$ cat src/rtl/onehot_encoder_register_pkg.sv
// ---------------------------------------------------------------------------
// onehot_pkg
// Purpose : Shared definitions for the one-hot encoder register slice.
//           Holds the skid-buffer state enum and the default widths used by
//           the interface, the checker and the top module.
// Ports   : none (package)
// ---------------------------------------------------------------------------
package onehot_pkg;

    // Default widths: a 16-bit one-hot vector encodes into a 4-bit index.
    localparam int DEF_INPUT_WIDTH  = 16;
    localparam int DEF_OUTPUT_WIDTH = 4;
    localparam int DEF_ERRCNT_WIDTH = 8;

    // Occupancy of the two-entry skid buffer.
    // EMPTY: nothing held, BUSY: main entry only, FULL: main and skid.
    typedef enum logic [1:0] {
        EMPTY = 2'd0,
        BUSY  = 2'd1,
        FULL  = 2'd2
    } state_t;

endpackage

$ cat src/rtl/onehot_encoder_register_if.sv
// ---------------------------------------------------------------------------
// onehot_encoder_register_if
// Purpose : Groups the upstream valid/ready, downstream valid/ready and the
//           enable gate of the one-hot encoder register.
// Signals : enable, in_valid, onehot_in, out_ready   (master -> slave)
//           in_ready, out_valid, binary_out, err_out  (slave -> master)
// Modports: master (traffic source/sink), slave (the encoder register)
// ---------------------------------------------------------------------------
interface onehot_encoder_register_if
    import onehot_pkg::*;
#(
    parameter int INPUT_WIDTH  = DEF_INPUT_WIDTH,
    parameter int OUTPUT_WIDTH = DEF_OUTPUT_WIDTH
);

    logic                    enable;
    logic                    in_valid;
    logic                    in_ready;
    logic [INPUT_WIDTH-1:0]  onehot_in;
    logic                    out_valid;
    logic                    out_ready;
    logic [OUTPUT_WIDTH-1:0] binary_out;
    logic                    err_out;

    modport master (
        output enable, in_valid, onehot_in, out_ready,
        input  in_ready, out_valid, binary_out, err_out
    );

    modport slave (
        input  enable, in_valid, onehot_in, out_ready,
        output in_ready, out_valid, binary_out, err_out
    );

endinterface

$ cat src/rtl/onehot_encoder_register_check.sv
// ---------------------------------------------------------------------------
// onehot_check
// Purpose : Purely combinational inspection of a one-hot vector.
// Ports   : i_vec   - vector under test
//           o_index - index of the lowest set bit (0 when no bit is set)
//           o_zero  - no bit set
//           o_multi - more than one bit set
// ---------------------------------------------------------------------------
module onehot_check
    import onehot_pkg::*;
#(
    parameter int INPUT_WIDTH  = DEF_INPUT_WIDTH,
    parameter int OUTPUT_WIDTH = DEF_OUTPUT_WIDTH
) (
    input  logic [INPUT_WIDTH-1:0]  i_vec,
    output logic [OUTPUT_WIDTH-1:0] o_index,
    output logic                    o_zero,
    output logic                    o_multi
);

    // Scan from the top down so the last hit, i.e. the lowest set bit, wins.
    always_comb begin
        o_index = '0;
        for (int i = INPUT_WIDTH - 1; i >= 0; i--) begin
            if (i_vec[i]) begin
                o_index = OUTPUT_WIDTH'(i);
            end
        end
    end

    // v & (v - 1) clears the lowest set bit; anything left means multi-hot.
    assign o_zero  = ~|i_vec;
    assign o_multi = |(i_vec & (i_vec - INPUT_WIDTH'(1)));

endmodule

$ cat src/rtl/onehot_encoder_register.sv
// ---------------------------------------------------------------------------
// onehot_encoder_register
// Purpose : Encodes a one-hot vector to the index of its lowest set bit and
//           flags zero-hot/multi-hot inputs, buffering results in a two-entry
//           skid buffer so in_ready never depends on out_ready.
// Ports   : clk      - rising-edge clock
//           rst_n    - asynchronous active-low reset
//           bus      - onehot_encoder_register_if.slave (handshakes + data)
//           err_clr  - synchronous error-counter clear   (ONEHOT_ENC_ERRCNT_EN)
//           err_count- saturating error count            (ONEHOT_ENC_ERRCNT_EN)
// Config  : `define ONEHOT_ENC_ERRCNT_EN to build the error counter.
// ---------------------------------------------------------------------------
module onehot_encoder_register
    import onehot_pkg::*;
#(
    parameter int INPUT_WIDTH  = DEF_INPUT_WIDTH,
    parameter int OUTPUT_WIDTH = DEF_OUTPUT_WIDTH,
    parameter int ERRCNT_WIDTH = DEF_ERRCNT_WIDTH
) (
    input  logic                     clk,
    input  logic                     rst_n,
    onehot_encoder_register_if.slave bus
`ifdef ONEHOT_ENC_ERRCNT_EN
    ,
    input  logic                     err_clr,
    output logic [ERRCNT_WIDTH-1:0]  err_count
`endif
);

    // Reject parameter sets that cannot round-trip between vector and index.
    if (INPUT_WIDTH != (2 ** OUTPUT_WIDTH)) begin : g_widthCheck
        $error("onehot_encoder_register: INPUT_WIDTH must equal 2**OUTPUT_WIDTH");
    end
    if (ERRCNT_WIDTH < 1) begin : g_errWidthCheck
        $error("onehot_encoder_register: ERRCNT_WIDTH must be at least 1");
    end

    state_t                  r_state;
    state_t                  w_nextState;
    logic                    r_armed;
    logic [OUTPUT_WIDTH-1:0] r_mainIndex;
    logic                    r_mainErr;
    logic [OUTPUT_WIDTH-1:0] r_skidIndex;
    logic                    r_skidErr;
    logic [OUTPUT_WIDTH-1:0] w_index;
    logic                    w_zero;
    logic                    w_multi;
    logic                    w_err;
    logic                    w_inReady;
    logic                    w_inXfer;
    logic                    w_outXfer;
    logic                    w_loadMain;
    logic                    w_loadSkid;
    logic                    w_moveSkid;

    onehot_check #(
        .INPUT_WIDTH  (INPUT_WIDTH),
        .OUTPUT_WIDTH (OUTPUT_WIDTH)
    ) u_check (
        .i_vec   (bus.onehot_in),
        .o_index (w_index),
        .o_zero  (w_zero),
        .o_multi (w_multi)
    );

    assign w_err = w_zero | w_multi;

    // r_armed keeps in_ready low during reset and releases it on the first
    // clock edge afterwards; in_ready only looks at registered state and enable.
    assign w_inReady      = bus.enable && r_armed && (r_state != FULL);
    assign w_inXfer       = bus.in_valid && w_inReady;
    assign w_outXfer      = (r_state != EMPTY) && bus.out_ready;
    assign bus.in_ready   = w_inReady;
    assign bus.out_valid  = (r_state != EMPTY);
    assign bus.binary_out = r_mainIndex;
    assign bus.err_out    = r_mainErr;

    always_ff @(posedge clk or negedge rst_n) begin
        if (!rst_n) begin
            r_armed <= 1'b0;
        end else begin
            r_armed <= 1'b1;
        end
    end

    always_ff @(posedge clk or negedge rst_n) begin
        if (!rst_n) begin
            r_state <= EMPTY;
        end else begin
            r_state <= w_nextState;
        end
    end

    // Next-state and entry steering. A simultaneous in/out transfer in BUSY
    // reloads main directly; the skid entry is only filled when main is stuck.
    always_comb begin
        w_nextState = r_state;
        w_loadMain  = 1'b0;
        w_loadSkid  = 1'b0;
        w_moveSkid  = 1'b0;
        case (r_state)
            EMPTY: begin
                if (w_inXfer) begin
                    w_nextState = BUSY;
                    w_loadMain  = 1'b1;
                end
            end
            BUSY: begin
                if (w_inXfer && w_outXfer) begin
                    w_loadMain  = 1'b1;
                end else if (w_inXfer) begin
                    w_nextState = FULL;
                    w_loadSkid  = 1'b1;
                end else if (w_outXfer) begin
                    w_nextState = EMPTY;
                end
            end
            FULL: begin
                if (w_outXfer) begin
                    w_nextState = BUSY;
                    w_moveSkid  = 1'b1;
                end
            end
            default: begin
                w_nextState = EMPTY;
            end
        endcase
    end

    always_ff @(posedge clk or negedge rst_n) begin
        if (!rst_n) begin
            r_mainIndex <= '0;
            r_mainErr   <= 1'b0;
            r_skidIndex <= '0;
            r_skidErr   <= 1'b0;
        end else begin
            if (w_loadMain) begin
                r_mainIndex <= w_index;
                r_mainErr   <= w_err;
            end else if (w_moveSkid) begin
                r_mainIndex <= r_skidIndex;
                r_mainErr   <= r_skidErr;
            end
            if (w_loadSkid) begin
                r_skidIndex <= w_index;
                r_skidErr   <= w_err;
            end
        end
    end

`ifdef ONEHOT_ENC_ERRCNT_EN
    logic [ERRCNT_WIDTH-1:0] r_errCount;

    // Clear beats increment; the count sticks at all-ones instead of wrapping.
    always_ff @(posedge clk or negedge rst_n) begin
        if (!rst_n) begin
            r_errCount <= '0;
        end else if (err_clr) begin
            r_errCount <= '0;
        end else if (w_inXfer && w_err && (r_errCount != '1)) begin
            r_errCount <= r_errCount + ERRCNT_WIDTH'(1);
        end
    end

    assign err_count = r_errCount;
`endif

endmodule

$ cat src/flat_wrapper.sv
// flat-port wrapper written by rule: the top's interface ports become plain ports
module onehot_encoder_register_flat import onehot_pkg::*;
#(
    parameter int INPUT_WIDTH  = DEF_INPUT_WIDTH,
    parameter int OUTPUT_WIDTH = DEF_OUTPUT_WIDTH,
    parameter int ERRCNT_WIDTH = DEF_ERRCNT_WIDTH
)
  (clk, rst_n, bus_enable, bus_in_valid, bus_onehot_in, bus_out_ready, bus_in_ready, bus_out_valid, bus_binary_out, bus_err_out);
  onehot_encoder_register_if #(.INPUT_WIDTH(INPUT_WIDTH), .OUTPUT_WIDTH(OUTPUT_WIDTH)) bus_i ();
  input  logic clk;
  input  logic rst_n;
  input wire logic [$bits(bus_i.enable)-1:0] bus_enable;
  input wire logic [$bits(bus_i.in_valid)-1:0] bus_in_valid;
  input wire logic [$bits(bus_i.onehot_in)-1:0] bus_onehot_in;
  input wire logic [$bits(bus_i.out_ready)-1:0] bus_out_ready;
  output wire logic [$bits(bus_i.in_ready)-1:0] bus_in_ready;
  output wire logic [$bits(bus_i.out_valid)-1:0] bus_out_valid;
  output wire logic [$bits(bus_i.binary_out)-1:0] bus_binary_out;
  output wire logic [$bits(bus_i.err_out)-1:0] bus_err_out;
  assign bus_i.enable = bus_enable;
  assign bus_i.in_valid = bus_in_valid;
  assign bus_i.onehot_in = bus_onehot_in;
  assign bus_i.out_ready = bus_out_ready;
  assign bus_in_ready = bus_i.in_ready;
  assign bus_out_valid = bus_i.out_valid;
  assign bus_binary_out = bus_i.binary_out;
  assign bus_err_out = bus_i.err_out;
  onehot_encoder_register #(.INPUT_WIDTH(INPUT_WIDTH), .OUTPUT_WIDTH(OUTPUT_WIDTH), .ERRCNT_WIDTH(ERRCNT_WIDTH)) u_core (.clk(clk), .rst_n(rst_n), .bus(bus_i));
endmodule
$ cat config.mk
export PLATFORM = ihp-sg13g2
export DESIGN_NAME = onehot_encoder_register_flat
export DESIGN_NICKNAME = d
export VERILOG_FILES = /design/src/rtl/onehot_encoder_register_pkg.sv /design/src/rtl/onehot_encoder_register_if.sv /design/src/rtl/onehot_encoder_register_check.sv /design/src/rtl/onehot_encoder_register.sv /design/src/flat_wrapper.sv
export SDC_FILE = /design/constraint.sdc
export NUM_CORES = 1
export LEC_CHECK = 0
export BUFFER_PORTS_ARGS = -buffer_cell sg13g2_buf_2
export CAP_MARGIN = 15
export CORE_AREA = 20 20 83 86
export DETAILED_ROUTE_END_ITERATION = 16
export DIE_AREA = 0 0 103 106
export PLACE_DENSITY = 0.75
export SETUP_SLACK_MARGIN = 0.15
export SYNTH_ARGS = -nofsm -noshare
export SYNTH_HDL_FRONTEND = slang
export SYNTH_SLANG_ARGS = --single-unit
$ cat constraint.sdc
create_clock -name clk -period 1 [get_ports clk]
set_input_delay 0 -clock clk [delete_from_list [all_inputs] [get_ports clk]]
set_output_delay 0 -clock clk [all_outputs]
set_load 0.02 [all_outputs]
==> impl_metrics.env <==
export IMPL_outcome="finished clean"
export IMPL_setup_tns_ps=0
export IMPL_place_inst=151
export IMPL_design_die_area_um2=10920
export IMPL_peakVddDrop_uv=7414
export IMPL_cts_tree="built"
export IMPL_cts_buffers=3
export IMPL_final_cell_mix="buf_2 (28), nor2_1 (13), o21ai_1 (13), buf_1 (13), dfrbpq_1 (11)"
export IMPL_cp_end_kind="register"
export IMPL_drc=0
export IMPL_core_um2=3774
export IMPL_slew_viol_final=0
export IMPL_htreeDepth=1
export IMPL_drtIter0Drc=62
export IMPL_dr_pass1_iters=4
export IMPL_rsz0062_at_grt="true"
export IMPL_io_buffers=27
export IMPL_p_per_area_nw_per_um2=559.0
export IMPL_layout_min_cycle_time_ps=877.9
export IMPL_synth_cells=119
export IMPL_post_dp_hpwl_um=2876
export IMPL_die_height_um=106
export IMPL_grtUsageTotal_pct=4.865
export IMPL_gp_congestion=0.5545
export IMPL_tightest_slew_ps=230.3
export IMPL_ys_warn_count=1
export IMPL_ios=28
export IMPL_ant_nets=0
export IMPL_n_fill_cell=213
export IMPL_vias=991
export IMPL_synth_flop_cell="dfrbpq_1"
export IMPL_synth_top_area_share_pct=38.03
export IMPL_netlist_top_cells_area="dfrbpq_1 (38%), o21ai_1 (7.0%), nor2_1 (6.5%), mux2_1 (5.4%), a21oi_1 (4.9%)"
export IMPL_arrival_ps=940
export IMPL_cap_violations=0
export IMPL_root_buffer="buf_2"
export IMPL_yosysSeqAreaShare_pct=38.03
export IMPL_stdcell_count=165
export IMPL_grt_start_max_net_pins=9
export IMPL_power_leakage_nw=110.8
export IMPL_area_delta_synth_final_pct=31.31
export IMPL_netlist_area_um2=1675
export IMPL_initial_core_util_pct=44.37
export IMPL_n_tap_cell=0
export IMPL_worstPathRequired_ps=1060
export IMPL_worstSetupPathType="register to register"
export IMPL_rows=16
export IMPL_fmax_ghz=1.139
export IMPL_die_width_um=103
export IMPL_wire_per_inst_um=23.59
export IMPL_grt_pass1_wl_um=5911
export IMPL_cts_buffer_depth=2
export IMPL_syn_avg_cell_area_um2=14.07
export IMPL_antenna_found_initial=0
export IMPL_hold_viol=0
export IMPL_setup_viol=0
export IMPL_drive_above_1_share_pct=30.91
export IMPL_layout_nets=187
export IMPL_ys_types=27
export IMPL_clock_skew_ps=1.219
export IMPL_total_power_mw=1.229
export IMPL_syn_num_nets=140
export IMPL_routed_wl_um=3892
export IMPL_grt_overflow=0
export IMPL_num_antenna_cells=0
export IMPL_slew_headroom_pct=90.82
export IMPL_cp_start_kind="register"
export IMPL_ys_ff_latch=13
export IMPL_layout_commonest_cell="buf_2"
export IMPL_finalCritPeriodShare_pct=87.79
export IMPL_vias_per_cell=6.006
export IMPL_cp_max_fo=8
export IMPL_drv_fanout=0
export IMPL_clk_latency_ps=170
export IMPL_hold_path_class="input pin to asynchronous set/reset pin"
export IMPL_synth_area_leader_cell="dfrbpq_1"
export IMPL_cts_sinks=13
export IMPL_grt_pass1_vias=991
export IMPL_path_clk_slew_ps=70
[final cells by class]
| cell class | instances | area (um^2) | area share (%) |
|---|---|---|---|
| inverters | 7 | 38.10 | 1.733 |
| flip-flops and latches | 13 | 640.5 | 29.13 |
| clock buffers | 3 | 27.22 | 1.238 |
| tie cells | 1 | 7.258 | 0.3300 |
| multi-input cells | 95 | 988.8 | 44.97 |
| repair buffers | 45 | 491.7 | 22.36 |
| clock inverters | 1 | 5.443 | 0.2475 |
[cell families after synthesis]
logic type | after synthesis | synth area share [%]
buffers and inverters | 10 | 4.009
and+or+nand+nor | 61 | 34.89
other | 1 | 0.4334
DFF | 13 | 38.03
AOI/OAI and AO/OA | 29 | 17.22
muxes | 5 | 5.417
[report_power, final]
group	total [mW]	switching, mW	internal, mW
clock	0.164	0.101	0.0633
combinational	0.256	0.131	0.125
sequential	0.809	0.0220	0.787
total	1.23	0.254	0.975
[per-layer routing]
metal   up-vias  wire, um  global-route usage [%]
Metal1      523         -                       -
Metal2      435      2020                   12.55
Metal3       33      1650                   7.373
Metal4        0       222                  0.3678
Metal5        -         0                       0
[timing repair]
item	in CTS	in global routing
gates resized for setup	6	9
hold endpoints to repair	1	0
gates cloned	0	0
endpoints found under the setup margin	9	12
pin swaps	3	10
hold buffers	1	0
setup buffers	6	3
[worst max-delay path, cell delays in order (launching register included)]
cell and delay, ps:
dfrbpq_1 200, nand3_1 120, nor2_2 100, nand2b_1 100, buf_4 110, a22oi_1 80
o21ai_1 60
[sequential cells by signal (all words and copies together), names as in the netlist]
name and cells:
u_core.r_state 2, u_core.bus.binary_out 4, u_core.r_armed 1, u_core.r_skidIndex 4, u_core.bus.err_out 1, u_core.r_skidErr 1
[metrics by stage]
step / setup WS, ps / util (%) / area [um^2] / hold WS (ps)
2_1_floorplan: 145.9 / - / 1691 / 55.85
5_1_grt: 52.95 / 58.27 / 2199 / 37.56
4_1_cts: 148.2 / 55.14 / 2081 / 44.75
6_report: 122.1 / 58.27 / 2199 / 45.94
3_5_place_dp: -11.84 / 52.12 / 1967 / 161.3
3_3_place_gp: 28.49 / 52.12 / 1967 / 153.0
[cell usage after synthesis (all sizes together), types with 3 or more instances]
cell / number
a21oi: 9
or2: 4
nor3: 7
nand2b: 3
mux2: 5
dfrbpq: 13
nor2: 15
o21ai: 13
nand2: 12
a22oi: 3
inv: 7
or4: 4
nor4: 4
nor2b: 4
a221oi: 3
buf: 3
[path summary, 6_finish.rpt]
path / start / slack (ps) / depth (start not counted) / to
max in group asynchronous: rst_n / 660 / 2 / u_core.bus.err_out
min in group clk: bus_onehot_in[1] / 110 / 4 / u_core.bus.binary_out[2]
min reg2reg: u_core.r_skidErr / 300 / 2 / u_core.r_skidErr
max: u_core.r_armed / 120 / 6 / u_core.bus.binary_out[1]
min: rst_n / 50 / 1 / u_core.r_state[1]
max reg2reg: u_core.r_armed / 120 / 6 / u_core.bus.binary_out[1]
(Power assumes the default switching activity.)
